`src/rtl/add_seq_pkg.sv`:
```
// Shared types and constants for the byte-serial add/subtract controller.
package add_seq_pkg;

   typedef enum logic [1:0] {
      IDLE = 2'd0,
      RUN  = 2'd1,
      DONE = 2'd2
   } state_t;

   localparam logic OP_ADD  = 1'b0;
   localparam logic OP_SUB  = 1'b1;
   localparam int   SLICE_W = 8;

endpackage

```
`src/rtl/add8_slice.sv`:
```
// Combinational 8-bit ripple slice: s = a + b + cin, cout = carry out.
module add8_slice
   import add_seq_pkg::*;
(
   input  logic [SLICE_W-1:0] a,
   input  logic [SLICE_W-1:0] b,
   input  logic               cin,
   output logic [SLICE_W-1:0] s,
   output logic               cout
);

   assign {cout, s} = {1'b0, a} + {1'b0, b} + {{SLICE_W{1'b0}}, cin};

endmodule

```
`src/rtl/add_seq_ctrl.sv`:
```
// Byte-serial add/sub: one 8-bit slice per cycle, result valid WORDS cycles after accept.
// Backpressure: result held in DONE until out_ready; no new request accepted until IDLE.
module add_seq_ctrl
   import add_seq_pkg::*;
#(
   parameter int WORDS = 4
) (
   input  logic                 clk,
   input  logic                 rst_n,
   input  logic                 clear,
   input  logic                 in_valid,
   output logic                 in_ready,
   input  logic [8*WORDS-1:0]   in_a,
   input  logic [8*WORDS-1:0]   in_b,
   input  logic                 in_op,
   output logic                 out_valid,
   input  logic                 out_ready,
   output logic [8*WORDS-1:0]   out_sum,
   output logic                 out_cout,
   output logic                 out_ovf,
   output logic                 busy
);

   localparam int W    = SLICE_W * WORDS;
   localparam int IDXW = $clog2(WORDS);
   localparam logic [IDXW-1:0] LAST_IDX = IDXW'(WORDS - 1);

   state_t            state_q, state_d;
   logic [IDXW-1:0]   idx_q, idx_d;
   logic              carry_q, carry_d;
   logic [W-1:0]      a_q, a_d;
   logic [W-1:0]      b_q, b_d;
   logic [W-1:0]      sum_q, sum_d;
   logic              cout_q, cout_d;
   logic              ovf_q, ovf_d;

   logic [SLICE_W-1:0] sl_a, sl_b, sl_s;
   logic               sl_cout;

   assign sl_a = a_q[idx_q*SLICE_W +: SLICE_W];
   assign sl_b = b_q[idx_q*SLICE_W +: SLICE_W];

   add8_slice u_slice (
      .a    (sl_a),
      .b    (sl_b),
      .cin  (carry_q),
      .s    (sl_s),
      .cout (sl_cout)
   );

   always_comb begin
      state_d = state_q;
      idx_d   = idx_q;
      carry_d = carry_q;
      a_d     = a_q;
      b_d     = b_q;
      sum_d   = sum_q;
      cout_d  = cout_q;
      ovf_d   = ovf_q;

      if (clear) begin
         state_d = IDLE;
         idx_d   = '0;
         carry_d = 1'b0;
      end else begin
         unique case (state_q)
            IDLE: begin
               if (in_valid) begin
                  // B is stored pre-inverted so subtraction is A + ~B + 1 through the same slice.
                  a_d     = in_a;
                  b_d     = in_b ^ {W{in_op}};
                  idx_d   = '0;
                  carry_d = (in_op == OP_SUB);
                  state_d = RUN;
               end
            end
            RUN: begin
               sum_d[idx_q*SLICE_W +: SLICE_W] = sl_s;
               carry_d = sl_cout;
               idx_d   = idx_q + IDXW'(1);
               if (idx_q == LAST_IDX) begin
                  cout_d  = sl_cout;
                  ovf_d   = (a_q[W-1] == b_q[W-1]) && (sl_s[SLICE_W-1] != a_q[W-1]);
                  idx_d   = '0;
                  state_d = DONE;
               end
            end
            DONE: begin
               if (out_ready) state_d = IDLE;
            end
            default: state_d = IDLE;
         endcase
      end
   end

   always_ff @(posedge clk or negedge rst_n) begin
      if (!rst_n) begin
         state_q <= IDLE;
         idx_q   <= '0;
         carry_q <= 1'b0;
         a_q     <= '0;
         b_q     <= '0;
         sum_q   <= '0;
         cout_q  <= 1'b0;
         ovf_q   <= 1'b0;
      end else begin
         state_q <= state_d;
         idx_q   <= idx_d;
         carry_q <= carry_d;
         a_q     <= a_d;
         b_q     <= b_d;
         sum_q   <= sum_d;
         cout_q  <= cout_d;
         ovf_q   <= ovf_d;
      end
   end

   assign in_ready  = (state_q == IDLE);
   assign out_valid = (state_q == DONE);
   assign busy      = (state_q != IDLE);
   assign out_sum   = sum_q;
   assign out_cout  = cout_q;
   assign out_ovf   = ovf_q;

endmodule

```
`config.mk`:
```
export PLATFORM = ihp-sg13g2
export DESIGN_NAME = add_seq_ctrl
export DESIGN_NICKNAME = d
export VERILOG_FILES = /design/src/rtl/add_seq_pkg.sv /design/src/rtl/add8_slice.sv /design/src/rtl/add_seq_ctrl.sv
export SDC_FILE = /design/constraint.sdc
export NUM_CORES = 1
export LEC_CHECK = 0
export BUFFER_PORTS_ARGS = -buffer_cell sg13g2_buf_2
export CORE_MARGIN = 20
export CORE_UTILIZATION = 50
export CTS_CLUSTER_SIZE = 7
export DETAILED_ROUTE_END_ITERATION = 12
export GPL_ROUTABILITY_DRIVEN = 0
export PLACE_DENSITY_LB_ADDON = 0.25
export SLEW_MARGIN = 20
export SYNTH_ARGS = -nofsm -noshare
export SYNTH_HDL_FRONTEND = slang
export SYNTH_HIERARCHICAL = 1
export SYNTH_SLANG_ARGS = --single-unit
```
`constraint.sdc`:
```
create_clock -name clk -period 2.5 [get_ports clk]
set_input_delay 0 -clock clk [delete_from_list [all_inputs] [get_ports clk]]
set_output_delay 0 -clock clk [all_outputs]
set_load 0.005 [all_outputs]
```
### Yosys cells after proc, flatten, opt, wreduce, memory -nomap -nowiden

Index checks and enable logic that the tools add are counted.

* bits in registers: 103
* input port bits: 70
* output and inout port bits: 37
* logic and storage cells: 48

* $add $sub $neg: 4
* equal/unequal tests: 8
* shifts and indexed selects: 4
* mux-type cells: 13
* bitwise operators: 2
* reduce and logical (&&, ||, !) cells: 9

Operator list (number)
* $shiftx A32 B6 Y8: 2
* $neg A5 Y34: 1
* $shift A8 B34 Y32 const A: 1
* $shiftx A8 B34 Y32: 1
* $bwmux W32: 1
* $xor A32 B32 Y32: 1
* $mux W2: 7
* $add A8 B8 Y9: 1
* $add A9 B1 Y9: 1
* $reduce_and A3 Y1: 3
* $ne A3 B3 Y1 const B: 2
* $pmux W2 S3: 1
* $eq A2 B2 Y1 const B: 2
* $pmux W2 S2: 1
* $reduce_and A2 Y1: 2
* $ne A3 B2 Y1 const B: 1
* $reduce_bool A3 Y1: 1
* $add A2 B1 Y2 const B: 1
* $eq A2 B1 Y1 const B: 1
* $logic_not A2 Y1: 1
* $mux W1: 2
* $pmux W1 S2: 1
* $reduce_bool A2 Y1: 1
* $eq A1 B1 Y1: 1
* other kinds (3): 3

### Logic depth before layout (Yosys ltp)

Gate-level depths: netlist (run 1).

* depth in word-level cells: 5
* gate-level depth with buffers: 13
* mapped depth without buffers: 9

### By module

The synthesis (run 1) kept the hierarchy.

By module, submodules not included
* add_seq_ctrl: instances 1, cells each 308, area each 8587.5 um^2
* add8_slice: instances 1, cells each 81, area each 827.3 um^2

### Least setup slack after synthesis (run 1)

OpenSTA, ideal clock, no wires.

* path kind: reg2reg
* start: register idx_q[1]
* end: register ovf_q, in the netlist out_ovf
* library setup time: 0.118 ns
* data arrival time: 1.724 ns
* data required time: 2.382 ns
* slack: 0.658 ns
* stages on the path, launching flop included: 13
* period minus slack after synthesis: 1.842 ns
* path through: dfrbpq_1 buf_1 buf_4 buf_8 mux4_1 or2_1 a221oi_1 nor2_1 mux2_1 nand3_1 nand3b_1 o21ai_1 mux2_1

* longest elaborated chain between the ends: 5

Ends and longest elaborated chain
* from (decl): RTL line add_seq_ctrl.sv:29 `logic [IDXW-1:0] idx_q, idx_d;`
* from (signal assigned): RTL line add_seq_ctrl.sv:108 `idx_q <= idx_d;`
* $shiftx A32 B6 Y8: RTL line add_seq_ctrl.sv:41 `assign sl_b = b_q[idx_q*SLICE_W +: SLICE_W];`
* net sl_b[5]: RTL line add_seq_ctrl.sv:37 `logic [SLICE_W-1:0] sl_a, sl_b, sl_s;`
* $add A8 B8 Y9: RTL line add8_slice.sv:12 `assign {cout, s} = {1'b0, a} + {1'b0, b} + {{SLICE_W{1'b0}}, cin};`
* $add A9 B1 Y9: RTL line add8_slice.sv:12
* net sl_s[7]: RTL line add_seq_ctrl.sv:37
* $ne A1 B1 Y1: RTL line add_seq_ctrl.sv:83 `ovf_d = (a_q[W-1] == b_q[W-1]) && (sl_s[SLICE_W-1] != a_q[W-1]);`
* $logic_and A1 B1 Y1: RTL line add_seq_ctrl.sv:83
* to (signal assigned): RTL line add_seq_ctrl.sv:114 `ovf_q <= ovf_d;`
* to (decl): RTL line add_seq_ctrl.sv:35 `logic ovf_q, ovf_d;`

The timed path passes the listed nets, and every way through them passes these cells.
A chain may end at the register's enable or synchronous reset.

### Worst setup path after layout (run 1)

* start: register idx_q[1]
* end: register carry_q

* longest elaborated chain between the ends: 5

Ends and longest elaborated chain
* $shiftx A32 B6 Y8: RTL line add_seq_ctrl.sv:40 `assign sl_a = a_q[idx_q*SLICE_W +: SLICE_W];`
* net sl_a[1]: RTL line add_seq_ctrl.sv:37
* $add A8 B8 Y9: RTL line add8_slice.sv:12
* $add A9 B1 Y9: RTL line add8_slice.sv:12
* net sl_cout: RTL line add_seq_ctrl.sv:38 `logic sl_cout;`
* $pmux W1 S2: RTL line add_seq_ctrl.sv:66 `unique case (state_q)`
* $mux W1: RTL line add_seq_ctrl.sv:61 `if (clear) begin`
* to (signal assigned): RTL line add_seq_ctrl.sv:109 `carry_q <= carry_d;`
* to (decl): RTL line add_seq_ctrl.sv:30 `logic carry_q, carry_d;`

The timed path passes the listed nets, and every way through them passes these cells.

==> results of run 1 <==
[critical path, delay by kind of cell (launching register included)]
family / cells / cell delay (ps)
buffers and inverters: 3 / 760
multiplexers: 1 / 310
AO/OA/AOI/OAI: 6 / 750
flip-flops: 1 / 230
AND/OR/NAND/NOR: 1 / 140
[metal layers]
metal,global-route usage (%),vias to the layer above,part of all wire [%]
Metal1,-,1915,-
Metal2,20.4,1605,56
Metal3,11.6,59,42
Metal4,0,0,1.6
Metal5,0,-,0
[final timing paths]
kind	from	to	slack [ps]	cells after the start
max	idx_q[1]$_DFFE_PN0P_	carry_q$_DFFE_PN0P_	170	11
min	in_op	b_q[0]$_DFFE_PN0P_	180	4
max reg2reg	idx_q[1]$_DFFE_PN0P_	carry_q$_DFFE_PN0P_	170	11
min reg2reg	out_sum[3]$_DFFE_PN0P_	out_sum[3]$_DFFE_PN0P_	320	1
max in group asynchronous	rst_n	out_sum[14]$_DFFE_PN0P_	1440	6
min in group asynchronous	rst_n	b_q[27]$_DFFE_PN0P_	250	2
[layout make-up]
type	count	area (um^2)
clock buffers	17	392
clock inverters	9	49.0
fillers	816	6190
inverters	9	49.0
multi-input cells	253	3960
flip-flops and latches	103	5050
repair buffers	218	2420
[report_power, final]
group	switching, mW	internal [mW]
logic	0.471	0.604
clock network	0.395	0.494
registers	0.160	2.75
[stage by stage]
stage | worst slack (ps) | power, mW | area [um^2] | utilization [%]
after floorplan | 658 | 3.56 | 9410 | -
after global routing | 21.2 | 5.09 | 11900 | 65.8
final | 172 | 4.87 | 11900 | 65.8
after CTS | 175 | 4.91 | 11900 | 65.8
after detailed placement | 450 | 3.95 | 10300 | 57.0
after global placement | 544 | 3.93 | 10300 | 57.0
[kinds of logic (layout without fill, tap and decap cells)]
kind of cell           after synthesis  after routing
multiplexers                       115            115
flip-flops                         103            103
AND/OR/NAND/NOR                     55             55
XOR/XNOR                            46             46
AO/OA/AOI/OAI                       37             37
buffers and inverters               33            253
[cell usage in the layout (no fill, tap or decap), types with 3 or more instances in the layout]
cell / Yosys / routed
a221oi_1: 4 / 4
xor2_1: 37 / 37
xnor2_1: 9 / 9
and2_1: 4 / 4
dfrbpq_1: 103 / 103
dlygate4sd3_1: 0 / 71
buf_8: 9 / 16
buf_2: 7 / 107
mux2_1: 99 / 99
buf_1: 4 / 40
nand3b_1: 3 / 3
o21ai_1: 17 / 17
and3_1: 3 / 3
nor2_1: 12 / 12
or2_1: 3 / 3
inv_1: 9 / 18
a21o_1: 7 / 7
a21oi_1: 7 / 7
nor4_1: 3 / 3
nand3_1: 4 / 4
mux4_1: 16 / 16
nor2b_1: 3 / 3
nand2_1: 12 / 12
[registers in the layout (all words and copies together) (netlist names)]
| signal | flops |
|---|---|
| a_q | 32 |
| b_q | 32 |
| out_sum | 32 |
| out_ovf | 1 |
| state_q | 2 |
| out_cout | 1 |
| idx_q | 2 |
| carry_q | 1 |
[what timing repair did]
action / CTS / global route
hold buffers: 71 / 0
hold endpoints to repair: 71 / 0
gates resized for setup: 0 / 0
==> out/results.txt, run 1 <==
TritonCTS Sinks: 103
First-pass GRT wire length: 27100 um
CTS tree: done
Starting Density: 52.0%
Worst hold slack: 183 ps
Worst vdd ir: 3.01 mV
Remaining DRCs: 0
Tmin final: 2330 ps
Max-fanout violation count: 1
Clock Latency Late Sink: 340 ps
CP required: 2730 ps
Layout area overhead: 26.5%
Largest family of logic cells by synthesized area: multiplexers
Largest net degree at the start of global routing: 17
Die area: 31400 um^2
Max-Cap Viols: 0
N_diodes: 0
Count leader, synth: dfrbpq_1
Initial antenna violation count: 0
Compound-Gate Fraction of Synth Area: 4.10%
Ports: 107
Status: finished with violations
Num rows: 35
Setup TNS: 0 ps
RSZ-0062 raised after global routing: false
Failing checks: max-fanout violations
Metal2 Wirelength: 9930 um
Post-CTS Setup Bufs: 0
Routed Antenna Nets: 0
Top cell type's share of synthesized area: 53.6%
Endpoints failing hold: 0
Slowest CP cell: dlygate4sd3_1
WS Path Type: flop to flop
Vias: 3579
Max Freq: 430 MHz
Synth top area cells: dfrbpq_1, mux2_1, mux4_1, xor2_1, buf_8
Chip Width: 177 um
Pwr dens: 409 nW/um^2
HPWL after DPL: 13500 um
Min-delay worst type: primary input to flop
Nets: 672
Share of layout cells above drive strength 1: 20.9%
WL/cell: 29.1 um
Sequential element share of the synthesized area: 53.6%
Synthesized cell area: 9410 um^2
Post-Syn Area per Cell: 24.2 um^2
Pleak: 489 nW
Max H-tree Level: 4
Worst setup SP type: flop
Rel. slew slack: 79.2%
Total congestion overflow: 0
Clock Skew: 4.93 ps
Post-synthesis register bit count: 103
Main synth FF type: dfrbpq_1
CORE AREA: 18100 um^2
Slew Limit Fails: 0
Total GRT Usage: 7.75%
Commonest cells post-synth: dfrbpq_1, mux2_1, xor2_1
Final worst path period share: 93.1%
Vias in the first global route: 3902
Cell Count Post-Placement: 512
Max clock buf depth: 2
Worst-path maximum fanout: 8
Total CTS buffers: 17
First-pass iteration count of the detailed router: 4
Largest area contributor in the netlist: dfrbpq_1
Worst-path clk slew: 40 ps
Mapped Cells: 389
Worst path cell trace: buf_2, buf_1, mux4_1, a22oi_1, a21o_1, a21oi_1, nor4_1, o21ai_1, o21ai_1, a221oi_1, dlygate4sd3_1
CP arrival: 2550 ps
Cell mode on critical path: o21ai_1
Root buffer cell: buf_4
Final setup fails: 0
Metal4 WL post-DR: 286 um
Non-Filler Instances: 609
CP Capture Type: flop
DR vias/cell: 5.88
XOR/XNOR Fraction of Synth Area: 7.09%
Tapcell Cnt: 0
Die height: 177 um
Warning count from the yosys run: 4
PortBufs: 106
Metal3 Wirelength: 7480 um
Post-synthesis simple-gate area fraction: 5.28%
Max incr delay on CP: 400 ps
Worst-Margin Slew: 521 ps
Synth cell types: 29
Routed WL: 17700 um
Starting DRT DRC Count: 134
Mux cell area share after synthesis: 25.6%
Synthesized Nets: 459
No activity file was read; power rests on OpenSTA's default activity.
==> run 2: changes to the inputs <==
--- a/config.mk
+++ b/config.mk
@@ -6,6 +6,7 @@
 export NUM_CORES = 1
 export LEC_CHECK = 0
 export BUFFER_PORTS_ARGS = -buffer_cell sg13g2_buf_2
+export CORE_ASPECT_RATIO = 1.1
 export CORE_MARGIN = 20
 export CORE_UTILIZATION = 50
 export CTS_CLUSTER_SIZE = 7
==> out/results.txt, run 2 (same netlist as run 1, synthesis figures left out) <==
Non-Filler Instances: 606 (-0.49%)
Cell mode on critical path: o21ai_1
CORE AREA: 18300 um^2 (+0.89%)
Fill cell count: 785 (-3.8%)
Status: finished with violations
Worst r2r src: idx_q[0]$_DFFE_PN0P_
Most common cell after layout, fill and taps aside: buf_2
Routed Antenna Nets: 0 (unchanged)
TritonCTS Sinks: 103 (unchanged)
Pleak: 493 nW (+0.88%)
Metal4 WL post-DR: 251 um (-12%)
Total congestion overflow: 0 (unchanged)
Hold Path Depth: 3 (-1)
Reg area: 5050 um^2 (about the same)
Tapcell Cnt: 0 (unchanged)
Min-Delay Endpoint: b_q[14]$_DFFE_PN0P_
Metal2 Wirelength: 10300 um (+3.5%)
Ports: 107 (unchanged)
Starting DRT DRC Count: 169 (+26%)
N_diodes: 0 (unchanged)
Failing checks: max-fanout violations
Setup TNS: 0 ps (unchanged)
Multi-input logic area: 3960 um^2 (unchanged)
Die area: 31400 um^2 (about the same)
Max incr delay on CP: 400 ps (about the same)
Post-CTS Setup Bufs: 0 (unchanged)
Crit Reg-Reg Endpoint: carry_q$_DFFE_PN0P_
Worst vdd ir: 7.49 mV (+150%)
Tmin final: 2330 ps (-0.906 ps)
Die height: 184 um (+3.8%)
Final worst path period share: 93.1% (about the same)
Worst hold slack: 31.3 ps (-152 ps)
Nets: 669 (-0.45%)
Metal3 Wirelength: 7280 um (-2.6%)
RSZ-0062 raised after global routing: false
Clock Skew: 5.06 ps (+0.131 ps)
First-pass GRT wire length: 27200 um (+0.42%)
Pwr dens: 444 nW/um^2 (+8.5%)
Slowest CP cell: dlygate4sd3_1
Worst-path maximum fanout: 7 (-1)
HPWL after DPL: 13500 um (-0.47%)
WS Path Type: flop to flop
Crit path from: idx_q[0]$_DFFE_PN0P_
Starting Density: 51.6% (-0.46 points)
First-pass iteration count of the detailed router: 4 (unchanged)
Largest net degree at the start of global routing: 17 (unchanged)
Slew Limit Fails: 0 (unchanged)
Chip Width: 171 um (-3.6%)
WL/cell: 29.5 um (+1.4%)
Rel. slew slack: 78.4% (-0.85 points)
CP required: 2670 ps (-60 ps)
Min-delay worst type: primary input to flop
Share of layout cells above drive strength 1: 21.5% (+0.60 points)
Max-fanout violation count: 1 (unchanged)
FF-to-FF setup slack: 170 ps (about the same)
Commonest non-fill, non-tap cells in the layout: buf_2, dfrbpq_1, mux2_1
Routed WL: 17900 um (+0.91%)
Delay-heaviest family, CP: buffers and inverters
Max Freq: 430 MHz (about the same)
Total GRT Usage: 7.77% (+0.019 points)
CP Capture Type: flop
Vias in the first global route: 3903 (+0.026%)
Layout area overhead: 29.9%
Initial antenna violation count: 0 (unchanged)
Num rows: 37 (+5.7%)
Final setup fails: 0 (unchanged)
Total CTS buffers: 17 (unchanged)
Cell Count Post-Placement: 512 (unchanged)
Worst Path Buf+Inv: 3 (unchanged)
Endpoints failing hold: 0 (unchanged)
DR vias/cell: 5.92 (+0.66%)
Max clock buf depth: 2 (unchanged)
Vias: 3585 (+0.17%)
Worst-path clk slew: 30 ps (about the same)
CP arrival: 2500 ps (-50 ps)
Worst setup SP type: flop
Max-Cap Viols: 0 (unchanged)
Max H-tree Level: 4 (unchanged)
Finished Core Util: 67.0% (+1.2 points)
Worst R2R Path Depth: 10 (-1)
Worst-Margin Slew: 542 ps (+21.2 ps)
Clock Latency Late Sink: 290 ps (-50 ps)
PortBufs: 106 (unchanged)
Root buffer cell: buf_8
Worst path cell trace: buf_1, mux4_1, inv_1, a21o_1, a21oi_1, nor4_1, o21ai_1, o21ai_1, a221oi_1, dlygate4sd3_1
Remaining DRCs: 0 (unchanged)
Critical hold path startpoint: in_op
CTS tree: done
## run 2: report_power, final
group,internal (mW),switching (mW),total (mW)
registers,2.75,0.153,2.90
logic,0.601,0.479,1.08
clock network,0.968,0.475,1.44
total,4.32,1.11,5.43
## run 2: final cells by class
class	count	area share [%]
clock buffers	17	6.13
clock inverters	9	0.400
inverters	9	0.400
multi-input cells	253	32.3
flip-flops and latches	103	41.3
repair buffers	215	19.5
## run 2: worst max path at each step
stage | depth (start not counted) | endpoint
floorplan | 12 | out_ovf$_DFFE_PN0P_
global placement | 10 | out_ovf$_DFFE_PN0P_
detailed placement | 10 | out_ovf$_DFFE_PN0P_
CTS | 11 | carry_q$_DFFE_PN0P_
global route | 10 | carry_q$_DFFE_PN0P_
finish | 10 | carry_q$_DFFE_PN0P_
## run 2: tightest hold or removal path: stages
cell	delay, ps
buf_2	100
xor2_1	80
mux2_1	110
## run 2: through the flow
stage	total power [mW]	area, um^2	worst slack, ps
after floorplan	3.56	9410	658
after global placement	3.92	10300	501
after detailed placement	3.95	10300	393
after CTS	5.46	12200	123
after global routing	5.63	12200	4.11
final	5.43	12200	173
## run 2: routing by layer
layer | global-route usage, % | up-vias | share of wire [%]
Metal5 | 0 | - | 0.26
Metal4 | 0.0290 | 4 | 1.4
Metal3 | 11.1 | 54 | 41
Metal2 | 21.1 | 1622 | 58
Metal1 | - | 1905 | -
## run 2: repair_timing
item	4_1_cts	5_1_grt
gates resized for setup	0	2
hold buffers	68	0
endpoints found under the hold margin	71	0
setup endpoints to repair	0	1
